[src/rtl/seg_pkg.sv]
// Shared definitions for the 7-segment scan controller: active-low segment
// patterns ({g,f,e,d,c,b,a}) and the scan state encoding.
package seg_pkg;

  localparam logic [6:0] SEG_0    = 7'h40;
  localparam logic [6:0] SEG_1    = 7'h79;
  localparam logic [6:0] SEG_2    = 7'h24;
  localparam logic [6:0] SEG_3    = 7'h30;
  localparam logic [6:0] SEG_4    = 7'h19;
  localparam logic [6:0] SEG_5    = 7'h12;
  localparam logic [6:0] SEG_6    = 7'h02;
  localparam logic [6:0] SEG_7    = 7'h78;
  localparam logic [6:0] SEG_8    = 7'h00;
  localparam logic [6:0] SEG_9    = 7'h10;
  localparam logic [6:0] SEG_DASH = 7'h3F;
  localparam logic [6:0] SEG_OFF  = 7'h7F;

  typedef enum logic [1:0] {
    ST_IDLE  = 2'd0,
    ST_BLANK = 2'd1,
    ST_SHOW  = 2'd2
  } scan_state_e;

endpackage

[src/rtl/bcd_to_7seg.sv]
// Combinational BCD to active-low 7-segment decoder; codes A..F show a dash.
module bcd_to_7seg
  import seg_pkg::*;
(
  input  logic [3:0] bcd,
  output logic [6:0] seg
);

  always_comb begin
    case (bcd)
      4'd0:    seg = SEG_0;
      4'd1:    seg = SEG_1;
      4'd2:    seg = SEG_2;
      4'd3:    seg = SEG_3;
      4'd4:    seg = SEG_4;
      4'd5:    seg = SEG_5;
      4'd6:    seg = SEG_6;
      4'd7:    seg = SEG_7;
      4'd8:    seg = SEG_8;
      4'd9:    seg = SEG_9;
      default: seg = SEG_DASH;
    endcase
  end

endmodule

[src/rtl/seg_scan_controller.sv]
// Scans NDIG BCD digits onto a shared active-low 7-segment bus with a per-frame
// snapshot, leading-zero blanking and a blank guard interval at each slot start.
module seg_scan_controller
  import seg_pkg::*;
#(
  parameter int NDIG      = 4,
  parameter int SEL_W     = 6,
  parameter int SCAN_DIV  = 8,
  parameter int BLANK_CYC = 2,
  localparam int IDX_W    = (NDIG > 1) ? $clog2(NDIG) : 1,
  localparam int CNT_W    = $clog2(SCAN_DIV)
) (
  input  logic                clk,
  input  logic                rst,
  input  logic                en,
  input  logic                lz_en,
  input  logic [4*NDIG-1:0]   digits_in,
  output logic [SEL_W-1:0]    seg_sel,
  output logic [6:0]          seg_data,
  output logic [IDX_W-1:0]    digit_idx,
  output logic                frame_start
);

  // A slot starts in SHOW directly when there is no guard interval.
  localparam scan_state_e SLOT_FIRST = (BLANK_CYC == 0) ? ST_SHOW : ST_BLANK;

  scan_state_e        state_q, state_d;
  logic [CNT_W-1:0]   cnt_q, cnt_d;
  logic [IDX_W-1:0]   idx_q, idx_d;
  logic [4*NDIG-1:0]  snap_q, snap_d;
  logic [SEL_W-1:0]   sel_q, sel_d;
  logic [6:0]         data_q, data_d;
  logic               fs_q, fs_d;
  logic [3:0]         cur_digit;
  logic [6:0]         dec_seg;
  logic [NDIG-1:0]    blank_mask;
  logic               lead_zero;

  always_comb begin
    state_d = state_q;
    cnt_d   = cnt_q;
    idx_d   = idx_q;
    fs_d    = 1'b0;
    if (!en) begin
      state_d = ST_IDLE;
      cnt_d   = '0;
      idx_d   = '0;
    end else begin
      case (state_q)
        ST_IDLE: begin
          state_d = SLOT_FIRST;
          cnt_d   = '0;
          idx_d   = '0;
          fs_d    = 1'b1;
        end
        ST_BLANK: begin
          cnt_d = cnt_q + 1'b1;
          if (int'(cnt_q) == BLANK_CYC - 1) state_d = ST_SHOW;
        end
        ST_SHOW: begin
          if (int'(cnt_q) == SCAN_DIV - 1) begin
            cnt_d   = '0;
            state_d = SLOT_FIRST;
            if (int'(idx_q) == NDIG - 1) begin
              idx_d = '0;
              fs_d  = 1'b1;
            end else begin
              idx_d = idx_q + 1'b1;
            end
          end else begin
            cnt_d = cnt_q + 1'b1;
          end
        end
        default: begin
          state_d = ST_IDLE;
          cnt_d   = '0;
          idx_d   = '0;
        end
      endcase
    end
  end

  // Snapshot is taken on the same edge that enters the digit-0 slot, so the
  // decode path below already sees the new frame's data.
  assign snap_d = fs_d ? digits_in : snap_q;

  always_comb begin
    cur_digit  = 4'd0;
    blank_mask = '0;
    lead_zero  = 1'b1;
    for (int i = 0; i < NDIG; i++) begin
      if (IDX_W'(i) == idx_d) cur_digit = snap_d[4*i +: 4];
    end
    for (int i = NDIG - 1; i > 0; i--) begin
      lead_zero     = lead_zero && (snap_d[4*i +: 4] == 4'd0);
      blank_mask[i] = lead_zero;
    end
  end

  bcd_to_7seg u_dec (
    .bcd (cur_digit),
    .seg (dec_seg)
  );

  always_comb begin
    sel_d  = '1;
    data_d = SEG_OFF;
    if (state_d == ST_SHOW) begin
      sel_d[idx_d] = 1'b0;
      data_d       = (lz_en && blank_mask[idx_d]) ? SEG_OFF : dec_seg;
    end
  end

  always_ff @(posedge clk or posedge rst) begin
    if (rst) begin
      state_q <= ST_IDLE;
      cnt_q   <= '0;
      idx_q   <= '0;
      snap_q  <= '0;
      sel_q   <= '1;
      data_q  <= SEG_OFF;
      fs_q    <= 1'b0;
    end else begin
      state_q <= state_d;
      cnt_q   <= cnt_d;
      idx_q   <= idx_d;
      snap_q  <= snap_d;
      sel_q   <= sel_d;
      data_q  <= data_d;
      fs_q    <= fs_d;
    end
  end

  assign seg_sel     = sel_q;
  assign seg_data    = data_q;
  assign digit_idx   = idx_q;
  assign frame_start = fs_q;

endmodule

[config.mk]
export PLATFORM = asap7
export DESIGN_NAME = seg_scan_controller
export DESIGN_NICKNAME = d
export VERILOG_FILES = /design/src/rtl/seg_pkg.sv /design/src/rtl/bcd_to_7seg.sv /design/src/rtl/seg_scan_controller.sv
export SDC_FILE = /design/constraint.sdc
export NUM_CORES = 1
export LEC_CHECK = 0
export ABC_CLOCK_PERIOD_IN_PS = 520
export CAP_MARGIN = 20
export CORE_MARGIN = 1
export CORE_UTILIZATION = 60
export CORNER = TC
export DETAILED_ROUTE_END_ITERATION = 10
export DONT_BUFFER_PORTS = 1
export PLACE_DENSITY_LB_ADDON = 0.25
export SYNTH_ARGS = -nofsm -noshare
export SYNTH_HDL_FRONTEND = slang
export SYNTH_HIERARCHICAL = 1
export SYNTH_MINIMUM_KEEP_SIZE = 0
export SYNTH_SLANG_ARGS = --single-unit
[constraint.sdc]
# times in ps, capacitances in fF
create_clock -name clk -period 520 [get_ports clk]
set_input_delay 26 -clock clk [delete_from_list [all_inputs] [get_ports clk]]
set_output_delay 26 -clock clk [all_outputs]
set_load 0.5 [all_outputs]
# Yosys cells after proc, flatten, opt, wreduce, memory -nomap -nowiden
# Memory sizes are Yosys's and may differ from the RTL's.
# Index checks and enable logic that the tools add are counted.
# totals
regBits,37
mem_bits_ro,112
in_bits,20
output_inout_bits,16
memories,1
# memory_table
name,depth,word_bits,rd,rd_ports_with_merged_regs,wr,line_no,source
(no name shown),16,7,1,0,0,bcd_to_7seg.sv:10,case (bcd)
# op_classes
addsub,2
magnitude_cmp,3
n_eq_ne,9
n_mux,27
bitwise_logic,1
reduce_logical,9
# op_table
operator,count
$mux W16,1
$mux W4,4
$mux W7,2
$logic_not A4 Y1,3
$mux W2,6
$mux W3,2
$mux W6,1
$not A4 Y6,1
$pmux W2 S3,1
$pmux W3 S2,1
$mux W1,5
$eq A2 B1 Y1 const B,2
$eq A2 B2 Y1 const A,2
$eq A2 B2 Y1 const B,2
$logic_and A1 B1 Y1,4
$logic_not A2 Y1,2
$lt A2 B4 Y1 const B,1
$pmux W2 S2,1
$add A3 B1 Y3 const B,1
$eq A3 B1 Y1 const B,1
$eq A3 B2 Y1 const B,1
$lt A2 B3 Y1 const B,1
$add A2 B1 Y2 const B,1
$bmux W1 S2,1
4 further kinds,4

# Logic depth before layout (Yosys ltp)
# Gate-level depths: netlist of the first run.
# logic_depth
ltp_word,14
ltp_mapped,14

# Modules after synthesis
# The synthesis of the first run kept the hierarchy.
# by_module_without_submodules
module,n_inst,cells_per_inst,area_each_um2
seg_scan_controller,1,193,28.241
bcd_to_7seg,1,23,2.114

# Worst setup path before layout of the first run
# Ideal clock, no wire load.
# synth_path
path_type,flip-flop to flip-flop
start,register cnt_q[1]
end,"register data_q[3], in the netlist seg_data[3]"
arrival_time_ps,436.2
required_ps,511.6
setup_slack_ps,75.5
stages_incl_launch_ff,13
cell_sequence,DFFASRHQNx1 NOR2x1 AND5x2 NOR2x2 BUFx6f BUFx4f OA211x2 OA33x2 OR2x6 AND2x4 OR4x1 OR2x2 AO21x2
# synth_lines
element,line_no,source
from (decl),seg_scan_controller.sv:28,"logic [CNT_W-1:0] cnt_q, cnt_d;"
from (signal assigned),seg_scan_controller.sv:125,cnt_q <= cnt_d;
$eq A3 B1 Y1 (*),seg_scan_controller.sv:61,if (int'(cnt_q) == SCAN_DIV - 1) begin
$mux W1 / $mux W2 (equally long branches),seg_scan_controller.sv:61,
$pmux W1 S2 / $pmux W2 S2 (equally long branches),seg_scan_controller.sv:49,case (state_q)
$mux W1 / $mux W2 (equally long branches),seg_scan_controller.sv:44,if (!en) begin
$mux W16 / $logic_not A2 Y1 (equally long branches),"seg_scan_controller.sv:85, seg_scan_controller.sv:92",
$mux W4 (3 in a row),seg_scan_controller.sv:92,if (IDX_W'(i) == idx_d) cur_digit = snap_d[4*i +: 4];
$mux W4 (*),seg_scan_controller.sv:92,
named net cur_digit[1],seg_scan_controller.sv:34,logic [3:0] cur_digit;
$mem_v2 Z16 W7 (*),n/a,
named net dec_seg[3],seg_scan_controller.sv:35,logic [6:0] dec_seg;
$mux W7 (*),seg_scan_controller.sv:110,data_d = (lz_en && blank_mask[idx_d]) ? SEG_OFF : dec_seg;
$mux W7 (*),seg_scan_controller.sv:108,if (state_d == ST_SHOW) begin
named net data_d[3],seg_scan_controller.sv:32,"logic [6:0] data_q, data_d;"
to (signal assigned),seg_scan_controller.sv:129,data_q <= data_d;
to (decl),seg_scan_controller.sv:32,
# Mark *: on every way through the listed nets, which the timed path passes. The rest lies on a longest branch. The select of a mux whose other input is x is not followed.

# Final worst setup path of the first run
# layout_path
start,register cnt_q[1]
end,"register data_q[0], in the netlist seg_data[0]"
# layout_lines
element,line_no,source
$eq A3 B1 Y1,seg_scan_controller.sv:61,
$mux W1,seg_scan_controller.sv:61,
$pmux W1 S2,seg_scan_controller.sv:49,
$mux W1,seg_scan_controller.sv:44,
$mux W16,seg_scan_controller.sv:85,assign snap_d = fs_d ? digits_in : snap_q;
named net snap_d[15],seg_scan_controller.sv:30,"logic [4*NDIG-1:0] snap_q, snap_d;"
$mux W4,seg_scan_controller.sv:92,
named net cur_digit[3],seg_scan_controller.sv:34,
$mem_v2 Z16 W7,n/a,
named net dec_seg[0],seg_scan_controller.sv:35,
$mux W7,seg_scan_controller.sv:110,
$mux W7,seg_scan_controller.sv:108,
named net data_d[0],seg_scan_controller.sv:32,
# The timed path passes the listed nets, and every way through them passes these cells. The select of a mux whose other input is x is not followed.

==> results.py, run 1 <==
metrics = {
    "outcome": {
        "status": "complete, no violations",
    },
    "global_routing": {
        "globalRouteTotalUtil_pct": 8.746,
        "grt_pass1_wl_um": 877,
        "busiest_layer": "M3",
        "m2_usage_pct": 18.25,
        "grt_pass1_vias": 1977,
        "overflow": 0,
        "use_m4_pct": 3.186,
        "grt_max_degree": 21,
        "use_m3_pct": 18.25,
    },
    "setup_path": {
        "critical-path-max-stage-delay_ps": 82,
        "start_kind": "flop",
        "reg2reg_depth": 13,
        "path_cells": "NOR2x1 -> AND5x2 -> BUFx3 -> OA21x2 -> AO21x1 -> INVx1 -> AO32x1 -> AO221x1 -> INVx1 -> AND4x1 -> OR3x1 -> OR2x2 -> AO21x2",
        "reg2reg_slack_ps": 40,
        "crit_fanout": 12,
        "cpMostUsedCell": "INVx1",
        "path_delay_family": "simple AND/OR/NAND/NOR gates",
        "critPathRequiredTime_ps": 555,
        "regToRegEndpoint": "seg_data[0]",
        "worst-path-buf-inv": 3,
        "critPathKind": "flop to flop",
        "crit_path_top_delay_cell": "DFFASRHQNx1",
        "critPathArrivalTime_ps": 514,
        "end_kind": "flop",
        "r2r-start": "cnt_q[1]",
    },
    "clocking": {
        "cts_sinks": 35,
        "clk_latency_ps": 52,
        "cts-htree-levels": 2,
        "numCtsBuffers": 5,
        "root_buffer": "BUFx2",
        "cts.path.max_buffers": 2,
        "clkTransAtPathRegs_ps": 35,
        "post-cts-setup-buffer-count": 0,
        "cts_resized": 0,
        "cts_tree": "built",
        "cts_hold_buf": 26,
    },
    "route": {
        "drt-m2-wl_um": 184,
        "postRouteAntennaNets": 0,
        "m4_length_um": 64,
        "wl_m3_um": 272,
        "num_vias": 2099,
        "wire_per_inst_um": 1.634,
        "wirelength_um": 544,
        "drt_iter0_markers": 28,
        "drtPass1Iterations": 4,
        "remaining_drc_errors": 0,
        "avgViaCountPerCell": 6.303,
    },
    "place": {
        "gp_congestion": 0.5302,
        "port_buffers": 0,
        "dp_hpwl_um": 416.4,
        "postPlaceCellArea_sq_um": 32.72,
    },
    "finish": {
        "fin_area_sq_um": 35.40,
        "nNetsFinal": 300,
        "diodes": 0,
        "layout-drive-gt1-share_pct": 37.01,
        "final_cell_mix": "INVx1, TIEHIx1, DFFASRHQNx1",
        "area_growth_syn_to_layout_pct": 16.62,
        "mostFrequentLayoutCell": "INVx1",
    },
    "sta": {
        "slew_headroom_pct": 45.77,
        "hold_violations": 0,
        "period_share_pct": 92.23,
        "setup_viol": 0,
        "rsz0062_at_grt": "false",
        "final.min_clock_period_ps": 479.6,
        "skew_ps": 5.960,
        "slew_violations": 0,
        "setup_tns_ps": 0,
        "fmax_mhz": 2085,
        "worstMarginPinSlew_ps": 173.5,
    },
    "logic_synthesis": {
        "yosysTopAreaCell": "DFFASRHQNx1",
        "syn_area_sq_um": 30.36,
        "synth_top_area_share_pct": 43.71,
        "netlist_instances": 216,
        "yosysWarnings": 33,
        "synth-seq-area-share_pct": 43.71,
        "ys_types": 40,
        "ys_seq_elements": 35,
        "synth.area.top_cells": "DFFASRHQNx1, INVx1, OA21x2, NAND2x1, AO21x1",
        "synth_area_per_cell_sq_um": 0.1405,
    },
    "power": {
        "peakVddDrop_v": 0.001453,
        "p_per_area_mw_per_mm2": 6401,
        "p_leak_nw": 24.68,
    },
    "hold_path": {
        "hold_path.class": "input pin to flop",
        "holdPathStages": 4,
        "hold_end": "snap_q[13]",
        "worstHoldStart": "digits_in[13]",
    },
    "floorplan": {
        "die_w_um": 9.112,
        "pin_count": 36,
        "die_area_sq_um": 83.03,
        "fp.coreArea_sq_um": 49.66,
        "chipHeight_um": 9.112,
        "rows": 26,
        "initial_utilization_pct": 61.13,
    },
    "job": {
        "maxCapViolations": 0,
    },
}
## kinds of logic (layout without fill, tap and decap cells)
group                     count (synthesis)  in the layout  synth area share (%)
xor gates and xnor gates                  3              3                 1.585
AOI/OAI and AO/OA                        56             56                 21.28
DFF                                      35             35                 43.71
other                                     1             37                0.1441
buffers and inverters                    53             82                 10.09
and+or+nand+nor                          68             68                 23.20
## state kept, by name (all words and copies together), names as in the netlist
register     flops
digit_idx        2
cnt_q            3
frame_start      1
seg_data         7
snap_q          16
seg_sel          4
state_q          2
## stage by stage
step	setup WS, ps	utilization (%)	total power [mW]	hold slack (ps)	instances
2_1_floorplan	75.46	-	0.1677	33.66	252
3_3_place_gp	54.86	65.88	0.1726	28.54	298
3_5_place_dp	51.32	65.88	0.1733	28.77	298
4_1_cts	43.51	71.14	0.2261	2.032	332
5_1_grt	28.47	71.29	0.2338	3.526	333
6_report	40.42	71.29	0.2266	5.142	333
## synth_stat cells
master	number
AND2x2	8
AND2x4	1
AND3x1	7
AND3x2	1
AND4x1	4
AND5x2	2
AO21x1	10
AO21x2	8
AO221x1	4
AO31x2	2
AO32x1	3
AOI21x1	2
AOI22x1	1
BUFx2	4
BUFx3	1
BUFx4f	1
BUFx6f	4
DFFASRHQNx1	35
INVx1	38
INVx2	4
INVx4	1
NAND2x1	12
NAND3x2	1
NOR2x1	5
NOR2x2	2
NOR3x1	1
OA211x2	5
OA21x2	15
OA221x2	1
OA33x2	1
OAI21x1	3
OAI22x1	1
OR2x2	9
OR2x6	1
OR3x1	10
OR4x1	3
OR5x1	1
TIEHIx1	1
XNOR2x2	1
XOR2x2	2
## layout make-up
type / count / area (sq um)
inverters: 43 / 1.983
flip-flops and latches: 35 / 13.27
fillers: 262 / 14.26
multi-input cells: 127 / 13.98
repair buffers: 31 / 2.318
well taps: 52 / 1.516
tie cells: 37 / 1.618
clock buffers: 8 / 0.7144
## layer usage
metal | vias up | part of all wire, %
M1 | 810 | -
M2 | 1132 | 34
M4 | 26 | 12
M5 | 3 | 4.0
M3 | 128 | 50
M7 | - | 0
M6 | 0 | 0.18
## power by group
group | switching [mW] | total (mW) | internal (mW)
Clock | 0.0258 | 0.0473 | 0.0216
Sequential | 0.00723 | 0.0927 | 0.0855
Combinational | 0.0443 | 0.0866 | 0.0422
Total | 0.0773 | 0.227 | 0.149
## worst max-delay path by stage
| stage | to | from | slack (ps) | depth (start not counted) |
|---|---|---|---|---|
| after floorplan | seg_data[3] | cnt_q[1] | 75 | 12 |
| after global placement | seg_data[0] | cnt_q[0] | 55 | 13 |
| after detailed placement | seg_data[0] | cnt_q[1] | 51 | 13 |
| after CTS | seg_data[0] | cnt_q[1] | 44 | 13 |
| after global routing | seg_data[0] | cnt_q[0] | 28 | 13 |
| final | seg_data[0] | cnt_q[1] | 40 | 13 |
## worst register-to-register path, stage delays in order, from the launching register on
cell,delay (ps)
DFFASRHQNx1,82
NOR2x1,31
AND5x2,50
BUFx3,33
OA21x2,28
AO21x1,20
INVx1,13
AO32x1,32
AO221x1,47
INVx1,35
AND4x1,41
OR3x1,18
OR2x2,19
AO21x2,16
(Power assumes the default switching activity.)
==> run 2: changes to the inputs <==
--- a/config.mk
+++ b/config.mk
@@ -12,7 +12,7 @@
 export CORNER = TC
 export DETAILED_ROUTE_END_ITERATION = 10
 export DONT_BUFFER_PORTS = 1
-export PLACE_DENSITY_LB_ADDON = 0.25
+export PLACE_DENSITY = 0.8
 export SYNTH_ARGS = -nofsm -noshare
 export SYNTH_HDL_FRONTEND = slang
 export SYNTH_HIERARCHICAL = 1
==> constraint.sdc (replaced) <==
# times in ps, capacitances in fF
create_clock -name clk -period 520 [get_ports clk]
set_input_delay 26 -clock clk [delete_from_list [all_inputs] [get_ports clk]]
set_output_delay 26 -clock clk [all_outputs]
set_load 10 [all_outputs]
==> results.py, run 2 (synthesis gave the netlist of run 1 again) <==
metrics = {
    "route": {
        "postRouteAntennaNets": 0,
        "avgViaCountPerCell": 6.476,
        "num_vias": 2163,
        "drt-m2-wl_um": 168,
        "wirelength_um": 534,
        "m4_length_um": 80,
        "wl_m3_um": 262,
        "drtPass1Iterations": 2,
        "drt_iter0_markers": 25,
        "wire_per_inst_um": 1.599,
        "remaining_drc_errors": 0,
    },
    "clocking": {
        "numCtsBuffers": 5,
        "cts.path.max_buffers": 2,
        "root_buffer": "BUFx2",
        "clk_latency_ps": 52,
        "cts-htree-levels": 2,
        "cts_sinks": 35,
        "cts_tree": "built",
        "cts_resized": 0,
        "clkTransAtPathRegs_ps": 33,
    },
    "place": {
        "gp_congestion": 0.5190,
        "post-place-ws_ps": 51.68,
        "dp_hpwl_um": 404.4,
        "port_buffers": 0,
    },
    "finish": {
        "final_cell_mix": "INVx1, TIEHIx1, DFFASRHQNx1",
        "diodes": 0,
        "largest_register_ffs": 16,
        "nNetsFinal": 301,
        "area_growth_syn_to_layout_pct": 16.95,
        "n_fill_cell": 275,
        "top_register": "snap_q",
        "mostFrequentLayoutCell": "INVx1",
        "layout-drive-gt1-share_pct": 37.23,
    },
    "global_routing": {
        "globalRouteTotalUtil_pct": 8.577,
        "grt_pass1_wl_um": 868,
        "grt_max_degree": 23,
        "grt_pass1_vias": 1961,
        "overflow": 0,
    },
    "sta": {
        "skew_ps": 5.384,
        "holdWs_ps": 2.449,
        "slew_violations": 0,
        "setup_viol": 0,
        "worstMarginPinSlew_ps": 163.5,
        "hold_violations": 0,
        "period_share_pct": 91.86,
        "final.min_clock_period_ps": 477.7,
        "rsz0062_at_grt": "false",
        "slew_headroom_pct": 48.91,
        "fmax_mhz": 2093,
        "setup_tns_ps": 0,
        "setup_slack_ps": 42.33,
    },
    "setup_path": {
        "cpMostUsedCell": "INVx1",
        "critPathArrivalTime_ps": 513,
        "end_kind": "flop",
        "crit_fanout": 12,
        "critical-path-max-stage-delay_ps": 81,
        "critPathKind": "flop to flop",
        "start_kind": "flop",
        "path_cells": "NOR2x1 -> AND5x2 -> BUFx3 -> OA21x2 -> AO21x1 -> INVx1 -> AO32x1 -> AO221x1 -> INVx1 -> AND4x1 -> OR3x1 -> OR2x2 -> AO21x2",
        "crit_path_top_delay_cell": "DFFASRHQNx1",
        "critPathRequiredTime_ps": 555,
    },
    "power": {
        "p_leak_nw": 25.01,
        "totalPowerFinal_mw": 0.2343,
        "peakVddDrop_v": 0.001737,
        "p_per_area_mw_per_mm2": 6598,
    },
    "outcome": {
        "status": "complete, no violations",
    },
    "job": {
        "maxCapViolations": 0,
    },
    "floorplan": {
        "pin_count": 36,
        "fp.coreArea_sq_um": 49.66,
        "die_area_sq_um": 83.03,
        "rows": 26,
        "chipHeight_um": 9.112,
        "die_w_um": 9.112,
        "initial_utilization_pct": 61.13,
    },
    "hold_path": {
        "hold_path.class": "input pin to flop",
    },
}
==> run 2: cell count changes in the layout (fill, tap and decap cells not counted) <==
cell / previous run / this run
BUFx3: 4 / 6
BUFx2: 34 / 33
==> run 2: repair_timing <==
| item | 4_1_cts | 5_1_grt |
|---|---|---|
| hold buffers | 26 | 0 |
| setup buffers | 0 | 0 |
| hold endpoints to repair | 26 | 0 |
==> run 2: cell type report <==
| class | count | area (sq um) | area share (%) |
|---|---|---|---|
| tap | 52 | 1.516 | 4.271 |
| tie | 37 | 1.618 | 4.559 |
| clock buffer | 8 | 0.7144 | 2.012 |
| timing repair buffer | 32 | 2.420 | 6.817 |
| sequential | 35 | 13.27 | 37.37 |
| inverter | 43 | 1.983 | 5.585 |
| multi-input combinational | 127 | 13.98 | 39.38 |
==> run 2: power breakdown <==
part,internal [mW],leakage (nW),switching (mW)
clock network,0.0215,0.784,0.0257
registers,0.0855,6.43,0.00740
logic,0.0421,17.8,0.0520
==> run 2: routing by layer <==
metal / part of all wire [%] / GRT usage [%]
M7: 0 / 0
M2: 31 / 18.68
M6: 0 / 0
M5: 4.3 / 3.169
M3: 49 / 16.71
M4: 15 / 3.546
==> run 2: worst paths after layout <==
| check | slack [ps] | startpoint | cells after the start | end |
|---|---|---|---|---|
| setup / recovery | 42 | cnt_q[1] | 13 | seg_data[0] |
| min in group asynchronous | 3 | rst | 2 | snap_q[3] |
| hold / removal | 2 | digits_in[15] | 4 | snap_q[15] |
| setup reg to reg | 42 | cnt_q[1] | 13 | seg_data[0] |
| hold reg to reg | 68 | snap_q[6] | 2 | snap_q[6] |
| max in group asynchronous | 389 | rst | 3 | seg_sel[0] |
==> run 2: per-stage QoR <==
stage          utilization, %  instance area [sq um]  std cells
3_3_place_gp            66.24                  32.89        300
6_report                71.49                  35.50        334
2_1_floorplan               -                  31.93        252
4_1_cts                 71.49                  35.50        334
3_5_place_dp            66.24                  32.89        300
5_1_grt                 71.49                  35.50        334
==> run 2: worst max-delay path: cells and delay by family, from the launching register on <==
family          cells  cell delay [ps]
compound gates      5              140
buf+inv             3               79
simple gates        5              158
flops               1               81
==> run 3: changes to the inputs <==
--- a/config.mk
+++ b/config.mk
@@ -7,12 +7,14 @@
 export LEC_CHECK = 0
 export ABC_CLOCK_PERIOD_IN_PS = 520
 export CAP_MARGIN = 20
+export CELL_PAD_IN_SITES_DETAIL_PLACEMENT = 0
+export CELL_PAD_IN_SITES_GLOBAL_PLACEMENT = 1
 export CORE_MARGIN = 1
-export CORE_UTILIZATION = 60
+export CORE_UTILIZATION = 50
 export CORNER = TC
 export DETAILED_ROUTE_END_ITERATION = 10
 export DONT_BUFFER_PORTS = 1
-export PLACE_DENSITY = 0.8
+export PLACE_DENSITY = 0.83
 export SYNTH_ARGS = -nofsm -noshare
 export SYNTH_HDL_FRONTEND = slang
 export SYNTH_HIERARCHICAL = 1
==> constraint.sdc (replaced) <==
# times in ps, capacitances in fF
create_clock -name clk -period 520 [get_ports clk]
set_input_delay 26 -clock clk [delete_from_list [all_inputs] [get_ports clk]]
set_output_delay 26 -clock clk [all_outputs]
set_load 1 [all_outputs]
==> results.py, run 3 (synthesis gave the netlist of run 1 again) <==
metrics = {
    "outcome": {
        "status": "complete, no violations",
    },
    "clocking": {
        "root_buffer": "BUFx2",
        "cts_resized": 0,
        "cts_sinks": 35,
        "cts-htree-levels": 2,
        "numCtsBuffers": 5,
        "cts.path.max_buffers": 2,
        "clk_latency_ps": 51,
        "clkTransAtPathRegs_ps": 32,
        "cts_tree": "built",
    },
    "sta": {
        "rsz0062_at_grt": "false",
        "worstMarginPinSlew_ps": 196.7,
        "setup_slack_ps": 38.70,
        "fmax_mhz": 2078,
        "final.min_clock_period_ps": 481.3,
        "hold_violations": 0,
        "setup_tns_ps": 0,
        "slew_violations": 0,
        "skew_ps": 5.341,
        "slew_headroom_pct": 38.54,
        "period_share_pct": 92.56,
        "setup_viol": 0,
    },
    "finish": {
        "mostFrequentLayoutCell": "INVx1",
        "fin_area_sq_um": 35.44,
        "layout-drive-gt1-share_pct": 36.79,
        "layoutNonFillerInstCount": 336,
        "largest_register_ffs": 16,
        "diodes": 0,
        "area_growth_syn_to_layout_pct": 16.76,
        "n_fill_cell": 323,
        "nNetsFinal": 299,
        "final_cell_mix": "INVx1, TIEHIx1, DFFASRHQNx1",
        "top_register": "snap_q",
    },
    "route": {
        "postRouteAntennaNets": 0,
        "remaining_drc_errors": 0,
        "wirelength_um": 553,
        "avgViaCountPerCell": 6.196,
        "wire_per_inst_um": 1.646,
        "drt_iter0_markers": 12,
        "drtPass1Iterations": 4,
        "num_vias": 2082,
    },
    "floorplan": {
        "initial_utilization_pct": 52.00,
        "fp.coreArea_sq_um": 58.38,
        "die_area_sq_um": 95.86,
        "pin_count": 36,
        "rows": 28,
        "chipHeight_um": 9.791,
        "die_w_um": 9.791,
    },
    "place": {
        "postPlaceCellArea_sq_um": 32.83,
        "post-place-ws_ps": 49.45,
        "placed_cells": 302,
        "dp_hpwl_um": 408.7,
        "port_buffers": 0,
        "gp_congestion": 0.5163,
    },
    "job": {
        "maxCapViolations": 0,
    },
    "global_routing": {
        "overflow": 0,
        "grt_max_degree": 19,
        "globalRouteTotalUtil_pct": 7.377,
        "grt_pass1_vias": 1873,
        "grt_pass1_wl_um": 896,
    },
    "power": {
        "p_per_area_mw_per_mm2": 6367,
        "peakVddDrop_v": 0.001461,
        "p_leak_nw": 24.61,
    },
    "setup_path": {
        "path_delay_family": "simple AND/OR/NAND/NOR gates",
        "cpMostUsedCell": "INVx1",
        "crit_path_top_delay_cell": "DFFASRHQNx1",
        "end_kind": "flop",
        "critPathArrivalTime_ps": 516,
        "start_kind": "flop",
        "critical-path-max-stage-delay_ps": 81,
        "path_cells": "NOR2x1 -> AND5x2 -> BUFx3 -> OA21x2 -> AO21x1 -> INVx1 -> AO32x1 -> AO221x1 -> INVx1 -> AND4x1 -> OR4x1 -> OR2x2 -> AO21x2",
        "reg2reg_depth": 13,
        "crit_fanout": 12,
        "critPathKind": "flop to flop",
        "worst-path-buf-inv": 3,
        "critPathRequiredTime_ps": 554,
        "cp_num_cells": 13,
    },
    "hold_path": {
        "hold_path.class": "input pin to flop",
        "holdPathStages": 4,
    },
}
## run 3: changes by cell type in the layout (fill, tap and decap cells not counted), sizes merged
cell / previous run / this run
BUF: 40 / 38
## run 3: per-layer routing
layer | GRT usage, % | up-vias | wire length [um]
M2 | 16.50 | 1110 | 203
M7 | 0 | - | 0
M6 | 0 | 0 | 0
M5 | 2.882 | 0 | 24
M1 | - | 808 | -
M3 | 14.10 | 142 | 262
M4 | 2.807 | 22 | 64
## run 3: path summary, 6_finish.rpt
check                              end  slack [ps]          start
hold reg to reg              snap_q[7]          67      snap_q[7]
min in group asynchronous    snap_q[3]          14            rst
hold / removal              snap_q[15]           5  digits_in[15]
setup reg to reg           seg_data[3]          39       cnt_q[1]
max in group asynchronous   state_q[1]         397            rst
setup / recovery           seg_data[3]          39       cnt_q[1]
## run 3: through the flow
stage | hold slack [ps] | utilization (%) | power (mW)
global route | 2.293 | 60.71 | 0.2337
finish | 4.866 | 60.71 | 0.2257
global placement | 28.38 | 56.24 | 0.1734
detailed placement | 28.36 | 56.24 | 0.1734
CTS | 2.867 | 60.71 | 0.2264
floorplan | 33.66 | - | 0.1681
## run 3: what timing repair did
item | CTS | global route
hold endpoints to repair | 26 | 0
hold buffers | 26 | 0
setup buffers | 0 | 0
## run 3: report_power, final
| part | internal (mW) | switching, mW |
|---|---|---|
| Sequential | 0.0855 | 0.00704 |
| Clock | 0.0215 | 0.0249 |
| Combinational | 0.0421 | 0.0445 |
## run 3: layout make-up
| class | count | area, sq um | area share, % |
|---|---|---|---|
| Multi-Input combinational cell | 127 | 13.98 | 39.45 |
| Tap cell | 56 | 1.633 | 4.607 |
| Timing Repair Buffer | 30 | 2.245 | 6.335 |
| Clock buffer | 8 | 0.7144 | 2.016 |
| Sequential cell | 35 | 13.27 | 37.43 |
| Inverter | 43 | 1.983 | 5.594 |
| Tie cell | 37 | 1.618 | 4.566 |
## run 3: tightest hold or removal path: stages
cell and delay, ps:
INVx1 5, OA21x2 17, AO21x1 16, INVx1 10
